--- src/rtl/clock_set_ctrl.sv ---
// clock_set_ctrl
//   Mode and sequencing controller for the seconds/minutes/hours counter chain.
//   It divides clk down to a 1 Hz tick and passes that tick to the seconds
//   counter while in RUN. It also provides a two-step time-set mode (hours,
//   then minutes) driven by two debounced buttons. Set mode has auto-repeat,
//   an idle timeout and a blink enable for the field being edited.
//
// Ports
//   clk       in   system clock, rising edge
//   reset     in   asynchronous, active-low reset
//   btn_mode  in   debounced mode button level (active high)
//   btn_inc   in   debounced increment button level (active high)
//   sec_tick  out  1-cycle, 1 Hz advance pulse for the seconds counter (RUN only)
//   sec_clr   out  1-cycle clear for the seconds counter on entry to set mode
//   min_inc   out  1-cycle minute increment (SET_MIN)
//   hour_inc  out  1-cycle hour increment (SET_HOUR)
//   mode      out  0 = RUN, 1 = SET_HOUR, 2 = SET_MIN
//   blink     out  display enable for the field being edited
//
// State table
//   state       | meaning
//   ST_RUN      | time running, sec_tick follows the 1 Hz tick
//   ST_SET_HOUR | time frozen, inc button advances hours
//   ST_SET_MIN  | time frozen, inc button advances minutes

module clock_set_ctrl #(
    parameter int TICK_DIV      = 50000000,
    parameter int HOLD_CYCLES   = 25000000,
    parameter int REPEAT_CYCLES = 10000000,
    parameter int TIMEOUT_SEC   = 10
) (
    input  logic       clk,
    input  logic       reset,
    input  logic       btn_mode,
    input  logic       btn_inc,
    output logic       sec_tick,
    output logic       sec_clr,
    output logic       min_inc,
    output logic       hour_inc,
    output logic [1:0] mode,
    output logic       blink
);

    localparam int PW = $clog2(TICK_DIV);
    localparam int HW = $clog2(HOLD_CYCLES + 1);
    localparam int RW = $clog2(REPEAT_CYCLES + 1);
    localparam int IW = $clog2(TIMEOUT_SEC + 1);

    typedef enum logic [1:0] {
        ST_RUN      = 2'd0,
        ST_SET_HOUR = 2'd1,
        ST_SET_MIN  = 2'd2
    } state_t;

    state_t          state, state_nxt;
    logic [PW-1:0]   presc, presc_nxt;
    logic [HW-1:0]   hold_cnt, hold_nxt;
    logic [RW-1:0]   rep_cnt, rep_nxt;
    logic [IW-1:0]   idle_cnt, idle_nxt;
    logic            mode_prev, inc_prev;

    logic            mode_edge, inc_edge, tick_1hz, in_set, hold_done;
    logic            rep_fire, inc_pulse, idle_clr, timeout, changing;
    logic            sec_tick_nxt, sec_clr_nxt, min_inc_nxt, hour_inc_nxt, blink_nxt;

    assign mode = state;

    always_comb begin
        mode_edge = btn_mode & ~mode_prev;
        inc_edge  = btn_inc & ~inc_prev;
        tick_1hz  = (presc == PW'(TICK_DIV - 1));
        in_set    = (state != ST_RUN);
        hold_done = (hold_cnt == HW'(HOLD_CYCLES));

        // The first repeat comes when the held count reaches HOLD_CYCLES.
        // After that, hold_cnt stays saturated and rep_cnt paces the later
        // repeats, so neither counter wraps.
        rep_fire  = in_set & btn_inc &
                    (hold_done ? (rep_cnt == '0) : (hold_cnt == HW'(HOLD_CYCLES - 1)));
        inc_pulse = in_set & ~mode_edge & (inc_edge | rep_fire);
        idle_clr  = mode_edge | inc_edge | rep_fire;
        timeout   = in_set & tick_1hz & ~idle_clr & (idle_cnt == IW'(TIMEOUT_SEC - 1));

        state_nxt = state;
        case (state)
            ST_RUN:      if (mode_edge) state_nxt = ST_SET_HOUR;
            ST_SET_HOUR: if (mode_edge) state_nxt = ST_SET_MIN;
                         else if (timeout) state_nxt = ST_RUN;
            ST_SET_MIN:  if (mode_edge || timeout) state_nxt = ST_RUN;
            default:     state_nxt = ST_RUN;
        endcase
        changing = (state_nxt != state);

        presc_nxt = (changing || tick_1hz) ? '0 : presc + PW'(1);

        hold_nxt = hold_cnt;
        rep_nxt  = rep_cnt;
        if (!in_set || !btn_inc || changing) begin
            hold_nxt = '0;
            rep_nxt  = '0;
        end else if (!hold_done) begin
            hold_nxt = hold_cnt + HW'(1);
            if (rep_fire) rep_nxt = RW'(REPEAT_CYCLES - 1);
        end else if (rep_cnt == '0) begin
            rep_nxt = RW'(REPEAT_CYCLES - 1);
        end else begin
            rep_nxt = rep_cnt - RW'(1);
        end

        idle_nxt = idle_cnt;
        if (changing || idle_clr || !in_set) idle_nxt = '0;
        else if (tick_1hz)                   idle_nxt = idle_cnt + IW'(1);

        // A tick that lands on a state change is dropped, so sec_tick
        // never shows up outside RUN.
        sec_tick_nxt = (state == ST_RUN) & (state_nxt == ST_RUN) & tick_1hz;
        sec_clr_nxt  = (state == ST_RUN) & mode_edge;
        hour_inc_nxt = (state == ST_SET_HOUR) & inc_pulse;
        min_inc_nxt  = (state == ST_SET_MIN) & inc_pulse;
        blink_nxt    = (state_nxt == ST_RUN) | (presc_nxt < PW'(TICK_DIV / 2));
    end

    always_ff @(posedge clk or negedge reset) begin
        if (!reset) begin
            state     <= ST_RUN;
            presc     <= '0;
            hold_cnt  <= '0;
            rep_cnt   <= '0;
            idle_cnt  <= '0;
            // Buttons held through reset release must not look like an edge.
            mode_prev <= 1'b1;
            inc_prev  <= 1'b1;
            sec_tick  <= 1'b0;
            sec_clr   <= 1'b0;
            min_inc   <= 1'b0;
            hour_inc  <= 1'b0;
            blink     <= 1'b1;
        end else begin
            state     <= state_nxt;
            presc     <= presc_nxt;
            hold_cnt  <= hold_nxt;
            rep_cnt   <= rep_nxt;
            idle_cnt  <= idle_nxt;
            mode_prev <= btn_mode;
            inc_prev  <= btn_inc;
            sec_tick  <= sec_tick_nxt;
            sec_clr   <= sec_clr_nxt;
            min_inc   <= min_inc_nxt;
            hour_inc  <= hour_inc_nxt;
            blink     <= blink_nxt;
        end
    end

endmodule

--- config.mk ---
export PLATFORM = asap7
export DESIGN_NAME = clock_set_ctrl
export DESIGN_NICKNAME = d
export VERILOG_FILES = /design/src/rtl/clock_set_ctrl.sv
export SDC_FILE = /design/constraint.sdc
export NUM_CORES = 1
export LEC_CHECK = 0
export BUFFER_PORTS_ARGS = -buffer_cell BUFx4_ASAP7_75t_R
export CORE_MARGIN = 1
export CORE_UTILIZATION = 45
export CORNER = WC
export CTS_CLUSTER_DIAMETER = 25
export DETAILED_ROUTE_END_ITERATION = 8
export SKIP_CTS_REPAIR_TIMING = 1
export SLEW_MARGIN = 20
export SYNTH_ARGS = -nofsm -noshare
export SYNTH_HDL_FRONTEND = slang
export SYNTH_SLANG_ARGS = --single-unit
--- constraint.sdc ---
# times in ps, capacitances in fF
create_clock -name clk -period 1108 [get_ports clk]
set_clock_uncertainty 5 [all_clocks]
set_input_delay 55.4 -clock clk [delete_from_list [all_inputs] [get_ports clk]]
set_output_delay 55.4 -clock clk [all_outputs]
set_load 2 [all_outputs]
Word level (Yosys, flattened, before mapping)

Index checks and enable logic that the tools add are counted.

Latch bits: 0
RAM bits: 0
Bits of input ports: 4
Memory bits (read-only): 0
Word-level logic and storage cells: 76
Output and inout port bits: 7
Memories kept: 0
Register bits after elaboration: 88

Shift operators: 0
$add $sub $neg: 4
Divide/modulo/power cells: 0
Mux-type cells: 15
Bitwise gates (word level): 22
Eq/ne operators: 8
Order comparisons: 1
Reduce and logical (&&, ||, !) cells: 14
$mul: 0

Operators with widths:

| operator                | number |
|---|---|
| $mux W24                | 4 |
| $eq A25 B25 Y1 const B  | 2 |
| $mux W25                | 2 |
| $add A26 B1 Y26 const B | 1 |
| $eq A26 B26 Y1 const B  | 1 |
| $lt A26 B25 Y1 const B  | 1 |
| $mux W26                | 1 |
| $add A25 B1 Y25 const B | 1 |
| $logic_not A24 Y1       | 1 |
| $sub A24 B1 Y24 const B | 1 |
| $and A1 B1 Y1           | 14 |
| $mux W2                 | 4 |
| $mux W4                 | 2 |
| $logic_or A1 B1 Y1      | 6 |
| $pmux W2 S3             | 1 |
| $add A4 B1 Y4 const B   | 1 |
| $eq A4 B4 Y1 const B    | 1 |
| $logic_not A2 Y1        | 2 |
| $not A1 Y1              | 4 |
| $or A1 B1 Y1            | 4 |
| $reduce_bool A2 Y1      | 2 |
| $reduce_bool A3 Y1      | 1 |
| $eq A2 B1 Y1 const B    | 1 |
| $eq A2 B2 Y1 const B    | 1 |
| other kinds (4)         | 5 |

Depth between registers and ports, before layout

Gate-level depths: netlist of the first run.

Depth in word-level cells: 15
Depth in mapped cells: 11
Depth with buffers taken out: 8

Worst setup path before layout of the first run

OpenSTA, ideal clock, no wires.

Kind: register to register
From: reg hold_cnt[0]
To: reg hold_cnt[24]
Data arrival time: 700.1 ps
Path buffers: 0
Setup time: 33.9 ps
Path slack: 369.0 ps
Clock period less this slack: 739.0 ps
Data required time: 1069.1 ps
Stages on the path, launching flop included: 9
Cell sequence: DFFASRHQNx1 OR5x1 OR5x1 OR4x1 OR5x1 OR3x1 OR4x1 XOR2x2 AND2x2

Cells in the longest elaborated chain, start to end: 13
Elaborated cells on any way between the ends: 19
Classes of those cells: add/sub (1); eq/ne (4); mux (7); bitwise (5); reduce/logical (2)

RTL lines:

| item                                                             | line   | RTL |
|---|---|---|
| start: declaration                                               | 57     | `logic [HW-1:0] hold_cnt, hold_nxt;` |
| start signal: assignment                                         | 141    | `hold_cnt <= hold_nxt;` |
| $eq A25 B25 Y1 (on tied branches)                                | 79, 73 |  |
| $mux W1                                                          | 79     | `(hold_done ? (rep_cnt == '0) : (hold_cnt == HW'(HOLD_CYCLES - 1)));` |
| $and A1 B1 Y1                                                    | 78     | `rep_fire = in_set & btn_inc &` |
| $or A1 B1 Y1                                                     | 81     | `idle_clr = mode_edge \| inc_edge \| rep_fire;` |
| $not A1 Y1                                                       | 82     | `timeout = in_set & tick_1hz & ~idle_clr & (idle_cnt == IW'(TIMEOUT_SEC - 1));` |
| $and A1 B1 Y1 (2 in a row)                                       | 82     |  |
| $mux W2 / $logic_or A1 B1 Y1 (equally long branches)             | 88, 89 |  |
| $mux W2 (on tied branches)                                       | 87, 89 |  |
| $pmux W2 S3                                                      | 85     | `case (state)` |
| $ne A2 B2 Y1                                                     | 92     | `changing = (state_nxt != state);` |
| $logic_or A1 B1 Y1                                               | 98     | `if (!in_set \|\| !btn_inc \|\| changing) begin` |
| $ne A2 B1 Y1 (no source line) / $mux W25 (equally long branches) | --     |  |

Parallel ways exist; a longest one is shown, timed or not. The select of a mux whose other input is x is not followed.
A chain may end at the register's enable or synchronous reset.

Final worst setup path of the first run

From: reg presc[0]
To: reg rep_cnt[19]

Cells in the longest elaborated chain, start to end: 10
Elaborated cells on any way between the ends: 13
Classes of those cells: eq/ne (2); mux (5); bitwise (3); reduce/logical (3)

RTL lines:

| item                                                                   | line   | RTL |
|---|---|---|
| start: declaration                                                     | 56     | `logic [PW-1:0] presc, presc_nxt;` |
| start signal: assignment                                               | 140    | `presc <= presc_nxt;` |
| $eq A26 B26 Y1 *                                                       | 71     | `tick_1hz = (presc == PW'(TICK_DIV - 1));` |
| $and A1 B1 Y1 * (3 in a row)                                           | 82     |  |
| $mux W2 / $logic_or A1 B1 Y1 (equally long branches)                   | 88, 89 |  |
| $mux W2 (on tied branches)                                             | 87, 89 |  |
| $pmux W2 S3 *                                                          | 85     |  |
| $ne A2 B2 Y1 *                                                         | 92     |  |
| $logic_or A1 B1 Y1 *                                                   | 98     |  |
| $reduce_bool A3 Y1 (no source line) / $mux W24 (equally long branches) | --     |  |
| end signal: assignment                                                 | 142    | `rep_cnt <= rep_nxt;` |
| end: declaration                                                       | 58     | `logic [RW-1:0] rep_cnt, rep_nxt;` |

Mark *: on every way between the ends. The rest lies on a longest branch, timed or not.

==> summary.md, run 1 <==
| Metric | Value |
|---|---|
| Outcome | `completed` |
| Post-Syn Area | `70.1 µm²` |
| WL/cell | `1.81 µm` |
| Vias per Instance | `roughly 7` |
| Final-report hold violation count | `0` |
| Diodes inserted | `0` |
| H-tree Lvls | `3` |
| Total grt overflow | `0` |
| Worst Max-Slew Pin Slew | `218 ps` |
| Remaining antenna violation count | `0` |
| I/O pins | `11` |
| Largest net degree at the start of global routing | `60` |
| CP Max Fanout | `35` |
| YS warnings | `1` |
| Worst skew pair latency | `a little under 100 ps` |
| CTS tree | `done` |
| Clk slew on worst S/H paths | `44 ps` |
| Die ar. | `210 µm²` |
| Post-Route WL | `between 1000 and 1500 µm` |
| Final setup fails | `0` |
| Vias | `4662` |
| Die height | `14.5 µm` |
| Setup CP Type | `flop to flop` |
| Final #Nets | `around 570` |
| Clock root cell | `BUFx4` |
| FF+latch count, synth | `88` |
| FF-to-FF path depth | `8` |
| Gr usage total | `under 10%` |
| Share of layout cells above drive strength 1 | `23.7%` |
| DR DRC count | `0` |
| Vias in the first global route | `4134` |
| Hold crit path type | `input pin to flop` |
| Max_slew headroom | `32.0%` |
| Worst setup SP type | `flop` |
| Port buffer count | `10` |
| 1st-pass router iterations | `4` |
| Area Growth Syn to Fin | `11.7%` |
| Hpwl dp | `837 µm` |
| # Max-Cap Violations | `0` |
| Clock sink count | `88` |
| VDD IR max | `0.614 mV` |
| Die width | `14.5 µm` |
| Fin. max-slew vios | `0` |
| Crit path capture type | `flop` |
| Hold Path Depth | `3` |
| Cells after Synth | `476` |
| Final TNS setup | `0 ps` |
| Initial Utilization | `46.5%` |
| Yosys cell types | `27` |
| First-pass GRT wire length | `~2000 µm` |
| Seq/Total Area, Yosys | `a little under half` |
| CTS max path bufs | `2` |
| Lkg Pwr | `between 0.8 and 0.9 µW` |
| Power Dens Cells | `1500 mW/mm²` |
| Arrival time at the worst endpoint | `943 ps` |
| # rows | `45` |
| RSZ-0062 raised after global routing | `false` |
| Required @ worst endpoint | `between 1000 and 1500 ps` |
| Max Clk Rate | `1170 MHz` |
| GPL Wtd Cong | `~0.54` |
| Shortest period the worst path allows | `between 800 and 900 ps` |
| Average size of a mapped cell | `0.147 µm²` |
| Tcrit/Tclk final | `a little under 80%` |
| Core area | `151 µm²` |
| Most frequent cells in the layout | `DFFASRHQNx1, TIEHIx1, AND3x1` |
| Tot Pwr | `118 µW` |
| Num CTS Buffers | `9` |
| Initial drt markers | `96` |
-- routing by layer --
metal | global-route usage [%] | vias up | routed length [µm]
M3 | 13.6 | 184 | 571
M2 | 18.0 | 2680 | 528
M5 | 2.12 | 0 | 18
M7 | 0 | - | 0
M1 | - | 1784 | -
M4 | 1.58 | 14 | 85
M6 | 0 | 0 | 0
-- flip-flops by register name, indices dropped and copies added, names as in the netlist, 2 cells and up --
name,flops
presc,26
hold_cnt,25
idle_cnt,4
mode,2
rep_cnt,24
-- cells in the mapped netlist (all sizes together) --
library cell | instances | area [µm²]
DFFASRHQN | 88 | 33.4
AND3 | 56 | 4.90
INV | 36 | 1.57
AND2 | 31 | 2.71
NAND2 | 31 | 2.71
OAI21 | 24 | 2.80
AND4 | 21 | 2.14
BUF | 21 | 1.53
OR3 | 21 | 1.84
AO21 | 20 | 1.75
OA21 | 18 | 1.84
OR2 | 18 | 1.57
XOR2 | 16 | 2.57
OA211 | 14 | 1.63
AOI21 | 12 | 1.40
OR4 | 12 | 1.22
OR5 | 8 | 0.933
AND5 | 7 | 0.816
NOR2 | 7 | 0.612
XNOR2 | 5 | 0.802
AOI211 | 3 | 0.525
AO32 | 2 | 0.233
AO221 | 1 | 0.146
AO33 | 1 | 0.146
NAND3 | 1 | 0.160
NOR3 | 1 | 0.160
TIEHI | 1 | 0.0437
-- path summary, 6_finish.rpt --
path / startpoint / end / slack [ps]
min in group asynchronous: reset / presc[13]$_DFF_PN0_ / 10
hold reg to reg: rep_cnt[7]$_DFFE_PN0P_ / rep_cnt[7]$_DFFE_PN0P_ / 87
setup reg to reg: presc[0]$_DFF_PN0_ / rep_cnt[19]$_DFFE_PN0P_ / 250
max in group asynchronous: reset / inc_prev$_DFF_PN1_ / 833
setup / recovery: presc[0]$_DFF_PN0_ / rep_cnt[19]$_DFFE_PN0P_ / 250
hold / removal: btn_mode / sec_tick$_DFF_PN0_ / 7
-- power breakdown --
part / total, µW / internal (µW) / switching [µW]
logic: 24.7 / 9.16 / 14.9
registers: 50.7 / 46.3 / 4.23
clock network: 42.2 / 14.5 / 27.7
-- cell families after synthesis --
| logic type | synth area share (%) |
|---|---|
| DFF | 47.6 |
| buffers and inverters | 4.43 |
| xor gates and xnor gates | 4.80 |
| AOI/OAI and AO/OA | 14.9 |
| other | 0.0624 |
| and+or+nand+nor | 28.2 |
-- critical path, cell delays in order (launching register included) --
cell,delay (ps)
DFFASRHQNx1,123
OR5x1,105
OR3x1,83
OR4x1,113
OR3x1,67
AO221x1,66
AND3x1,74
BUFx2,108
OA211x2,96
-- through the flow --
step | std cells | utilization [%] | hold WS, ps | setup slack [ps] | area, µm²
floorplan | 563 | - | 7.56 | 369 | 73.9
global placement | 644 | 50.5 | 75.8 | 268 | 76.2
detailed placement | 644 | 50.5 | 75.7 | 258 | 76.2
CTS | 660 | 51.7 | -36.1 | 250 | 78.0
global route | 665 | 51.9 | 0.684 | 215 | 78.4
finish | 665 | 51.9 | 6.76 | 250 | 78.4
-- area by class of cell --
type | count | area [µm²]
inverter | 36 | 1.57
fill | 808 | 72.6
timing repair buffer | 17 | 1.53
clock inverter | 7 | 0.875
tie | 88 | 3.85
sequential | 88 | 33.4
clock buffer | 9 | 0.919
tap | 90 | 2.62
multi-input combinational | 330 | 33.6
No activity file was read; power rests on OpenSTA's default activity.
==> run 2: changes to the inputs <==
clock period = 897 ps   (was 1108 ps; I/O delays follow)
==> summary.md, run 2 (synthesized netlist as in run 1, its figures left out) <==
| Metric | Value |
|---|---|
| Vias | `4624 (-0.82%)` |
| Crit path capture type | `flop` |
| Setup CP Type | `flop to flop` |
| Post-Route WL | `1230 µm (+2.2%)` |
| CP Max Fanout | `28 (-20%)` |
| H-tree Lvls | `3 (unchanged)` |
| Place WS | `129 ps (-129 ps)` |
| Remaining antenna violation count | `0 (unchanged)` |
| Worst setup SP type | `flop` |
| # Max-Cap Violations | `0 (unchanged)` |
| Worst skew pair latency | `94 ps (-3 ps)` |
| I/O pins | `11 (unchanged)` |
| WL/cell | `1.84 µm (+1.5%)` |
| Die ar. | `210 µm² (unchanged)` |
| Final Core Density | `52.3% (+0.38 points)` |
| Placed Instances | `645 (+0.16%)` |
| CTS max path bufs | `2 (unchanged)` |
| Final #Nets | `579 (+0.87%)` |
| Clock root cell | `BUFx4` |
| Final setup fails | `0 (unchanged)` |
| CTS tree | `done` |
| Lkg Pwr | `0.871 µW (+1.8%)` |
| VDD IR max | `0.571 mV (-6.9%)` |
| Final-report hold violation count | `0 (unchanged)` |
| Largest regs | `presc (26), hold_cnt (25), rep_cnt (24)` |
| Worst Max-Slew Pin Slew | `220 ps (+2.43 ps)` |
| Initial drt markers | `103 (+7.3%)` |
| First-pass GRT wire length | `2000 µm (+1.5%)` |
| Num CTS Buffers | `9 (unchanged)` |
| Non-Filler Instances | `670 (+0.75%)` |
| Diodes inserted | `0 (unchanged)` |
| Max reg flops | `26 (unchanged)` |
| Vias in the first global route | `4196 (+1.5%)` |
| Initial Utilization | `46.5% (unchanged)` |
| Hpwl dp | `845 µm (+0.94%)` |
| Shortest period the worst path allows | `777 ps (-80.3 ps)` |
| Final TNS setup | `0 ps (unchanged)` |
| Core area | `151 µm² (unchanged)` |
| Outcome | `completed` |
| Die width | `14.5 µm (unchanged)` |
| Hold crit path type | `input pin to flop` |
| Arrival time at the worst endpoint | `837 ps (-106 ps)` |
| GPL Wtd Cong | `0.549 (+2.0%)` |
| DR DRC count | `0 (unchanged)` |
| Clock sink count | `88 (unchanged)` |
| Vias per Instance | `6.90 (-1.6%)` |
| Power Dens Cells | `1930 mW/mm² (+29%)` |
| Gr usage total | `7.33% (+0.14 points)` |
| # rows | `45 (unchanged)` |
| Area Growth Syn to Fin | `12.5%` |
| Share of layout cells above drive strength 1 | `24.3% (+0.66 points)` |
| Clk slew on worst S/H paths | `37 ps (-6 ps)` |
| 1st-pass router iterations | `4 (unchanged)` |
| Most frequent cells in the layout | `DFFASRHQNx1, TIEHIx1, AND3x1` |
| Largest Register | `presc` |
| Die height | `14.5 µm (unchanged)` |
| Fin worst setup slack | `120 ps (-131 ps)` |
| Fin. max-slew vios | `0 (unchanged)` |
| RSZ-0062 raised after global routing | `false` |
| Port buffer count | `10 (unchanged)` |
| Required @ worst endpoint | `957 ps (-236 ps)` |
| Largest net degree at the start of global routing | `48 (-20%)` |
| WHS | `15.7 ps (+8.95 ps)` |
| Max_slew headroom | `31.2% (-0.76 points)` |
| Tcrit/Tclk final | `86.7% (+9.3 points)` |
| FILL cells | `808 (unchanged)` |
| Max Clk Rate | `1290 MHz (+10%)` |
| Total grt overflow | `0 (unchanged)` |
run 2: changes by cell type in the layout (fill, tap and decap cells not counted), sizes merged:
cell / delta
CKINVDC: -1
INV: -5
BUF: +11
run 2: final timing paths:
check	start	to	slack, ps	cells past startpoint
setup / recovery	rep_cnt[3]$_DFFE_PN0P_	hold_cnt[14]$_DFFE_PN0P_	120	8
hold / removal	btn_mode	mode_prev$_DFF_PN1_	16	3
setup reg to reg	rep_cnt[3]$_DFFE_PN0P_	hold_cnt[14]$_DFFE_PN0P_	120	8
hold reg to reg	rep_cnt[14]$_DFFE_PN0P_	rep_cnt[14]$_DFFE_PN0P_	87	1
max in group asynchronous	reset	hold_cnt[9]$_DFFE_PN0P_	742	5
min in group asynchronous	reset	blink$_DFF_PN1_	37	5
run 2: final cells by class:
cell class	count	area [µm²]	share of cell area (%)
multi-input cells	330	33.6	42.6
flip-flops and latches	88	33.4	42.3
tie cells	88	3.85	4.88
well taps	90	2.62	3.33
repair buffers	22	2.00	2.53
clock buffers	15	1.82	2.31
inverters	36	1.57	2.00
clock inverters	1	0.0729	0.0924
run 2: report_power, final:
part,leakage (µW),internal (µW),switching [µW]
Combinational,0.675,11.7,18.4
Clock,0.0329,29.3,29.2
Sequential,0.163,57.3,5.33
run 2: critical path, stage by stage, from the launching register on:
cell	delay [ps]
DFFASRHQNx1	120
AND4x1	59
AND4x1	77
AND3x1	64
AO32x1	57
AO221x1	65
AND3x1	133
BUFx3	100
AND3x1	56
run 2: layer usage:
layer  part of all wire, %  vias up  GRT usage [%]  wire length (µm)
M1                       -     1794              -                 -
M2                      43     2624           17.7               533
M3                      49      188           14.4               599
M4                     6.2       18           1.53                76
M5                     1.7        0           2.30                21
M6                       0        0              0                 0
M7                       0        -              0                 0
run 2: stage by stage:
step                      total power, µW  area (µm²)
after CTS                             153        78.2
final                                 152        78.9
after detailed placement             94.8        76.3
after global routing                  159        78.9
after global placement               94.6        76.3
after floorplan                      88.8        73.9
==> run 3: changes to the inputs <==
PLACE_DENSITY = 0.64   (was not set)
==> summary.md, run 3 (synthesized netlist as in run 1, its figures left out) <==
| Metric | Value |
|---|---|
| Outcome | `completed` |
| Shortest period the worst path allows | `780 ps (+2.56 ps)` |
| First-pass GRT wire length | `2000 µm (-0.25%)` |
| Vias per Instance | `7.21 (+4.5%)` |
| Non-Filler Instances | `666 (-0.60%)` |
| Lkg Pwr | `0.864 µW (-0.83%)` |
| CTS tree | `done` |
| Final #Nets | `575 (-0.69%)` |
| Worst Max-Slew Pin Slew | `214 ps (-6.29 ps)` |
| # rows | `45 (unchanged)` |
| Required @ worst endpoint | `979 ps (+23 ps)` |
| Multi-input gate area | `33.6 µm² (unchanged)` |
| Remaining antenna violation count | `0 (unchanged)` |
| Gr usage total | `7.24% (-0.088 points)` |
| Largest net degree at the start of global routing | `59 (+23%)` |
| Crit path capture type | `flop` |
| Worst r2r src | `presc[0]$_DFF_PN0_` |
| Port buffer count | `10 (unchanged)` |
| Initial drt markers | `163 (+58%)` |
| RSZ-0062 raised after global routing | `false` |
| Tcrit/Tclk final | `87.0% (+0.29 points)` |
| Tot Pwr | `150 µW (-1.2%)` |
| Initial Utilization | `46.5% (unchanged)` |
| Die height | `14.5 µm (unchanged)` |
| DR DRC count | `0 (unchanged)` |
| Most frequent cells in the layout | `DFFASRHQNx1, TIEHIx1, AND3x1` |
| Final-report hold violation count | `0 (unchanged)` |
| GPL Wtd Cong | `0.558 (+1.6%)` |
| # Max-Cap Violations | `0 (unchanged)` |
| Fin. max-slew vios | `0 (unchanged)` |
| Die ar. | `210 µm² (unchanged)` |
| Vias in the first global route | `4209 (+0.31%)` |
| Vias | `4803 (+3.9%)` |
| CTS max path bufs | `2 (unchanged)` |
| H-tree Lvls | `3 (unchanged)` |
| WL/cell | `1.84 µm (+0.36%)` |
| Sequential standard cell area | `33.4 µm² (unchanged)` |
| Hold crit path type | `input pin to asynchronous set/reset pin` |
| Largest regs | `presc (26), hold_cnt (25), rep_cnt (24)` |
| Hpwl dp | `857 µm (+1.4%)` |
| Diodes inserted | `0 (unchanged)` |
| 1st-pass router iterations | `4 (unchanged)` |
| Clock root cell | `BUFx4` |
| Final Core Density | `52.0% (-0.29 points)` |
| Worst setup SP type | `flop` |
| Crit. Startpoint | `presc[0]$_DFF_PN0_` |
| Core area | `151 µm² (unchanged)` |
| I/O pins | `11 (unchanged)` |
| Worst skew pair latency | `95 ps (about the same)` |
| Arrival time at the worst endpoint | `862 ps (+25 ps)` |
| Num CTS Buffers | `9 (unchanged)` |
| Max Clk Rate | `1280 MHz (-0.33%)` |
| Die width | `14.5 µm (unchanged)` |
| Share of layout cells above drive strength 1 | `23.8% (-0.53 points)` |
| Power Dens Cells | `1910 mW/mm² (-0.67%)` |
| Area Growth Syn to Fin | `11.9%` |
| Final TNS setup | `0 ps (unchanged)` |
| Total grt overflow | `0 (unchanged)` |
| VDD IR max | `0.844 mV (+48%)` |
| Placed Instances | `645 (unchanged)` |
| Max reg flops | `26 (unchanged)` |
| Fin worst setup slack | `117 ps (-2.56 ps)` |
| Clk slew on worst S/H paths | `40 ps (+2 ps)` |
| Largest Register | `presc` |
| Setup CP Type | `flop to flop` |
| Clock sink count | `88 (unchanged)` |
| Final setup fails | `0 (unchanged)` |
| FILL cells | `751 (-7.1%)` |
| Post-Route WL | `1230 µm (-0.24%)` |
| Place WS | `130 ps (+0.488 ps)` |
| CP Max Fanout | `33 (+18%)` |
| Max_slew headroom | `33.2% (+2.0 points)` |
run 3: cell types whose count changed in the layout (fill, tap and decap cells not counted), sizes merged:
cell | before | now
INV | 37 | 39
BUF | 37 | 31
run 3: worst max-delay path: stages (launching register included):
cell and delay [ps]:
DFFASRHQNx1 123, OR5x1 106, OR3x1 84, OR4x1 74, OR3x1 56, AO221x1 67
AND3x1 81, BUFx3 88, OA211x2 82
run 3: cell type report:
type,instances,share of cell area (%)
Tie cell,88,4.90
Multi-Input combinational cell,330,42.8
Clock buffer,13,2.01
Clock inverter,3,0.334
Timing Repair Buffer,18,2.06
Sequential cell,88,42.5
Tap cell,90,3.34
Inverter,36,2.01
run 3: worst paths after layout:
kind / cells after the start / end / slack (ps)
hold / removal: 2 / presc[4]$_DFF_PN0_ / 3
min in group clk: 3 / mode_prev$_DFF_PN1_ / 12
setup / recovery: 8 / rep_cnt[0]$_DFFE_PN0P_ / 117
setup reg to reg: 8 / rep_cnt[0]$_DFFE_PN0P_ / 117
max in group asynchronous: 3 / hold_cnt[16]$_DFFE_PN0P_ / 682
hold reg to reg: 1 / rep_cnt[7]$_DFFE_PN0P_ / 90
run 3: where the power goes:
part	internal (µW)	leakage [µW]	switching, µW
combinational	11.4	0.669	18.3
clock	26.5	0.0318	30.6
sequential	57.3	0.163	5.32
run 3: stage by stage:
step	hold WS, ps	instance area, µm²
2_1_floorplan	-2.99	73.9
3_3_place_gp	64.9	76.3
3_5_place_dp	64.5	76.3
4_1_cts	-45.8	78.1
5_1_grt	2.04	78.5
6_report	2.86	78.5
run 3: per-layer routing:
layer,vias up,track usage (%),routed length [µm]
M6,0,0,0
M3,221,14.1,611
M2,2779,18.0,513
M5,0,1.94,18
M4,17,1.38,83
M7,-,0,0
M1,1786,-,-
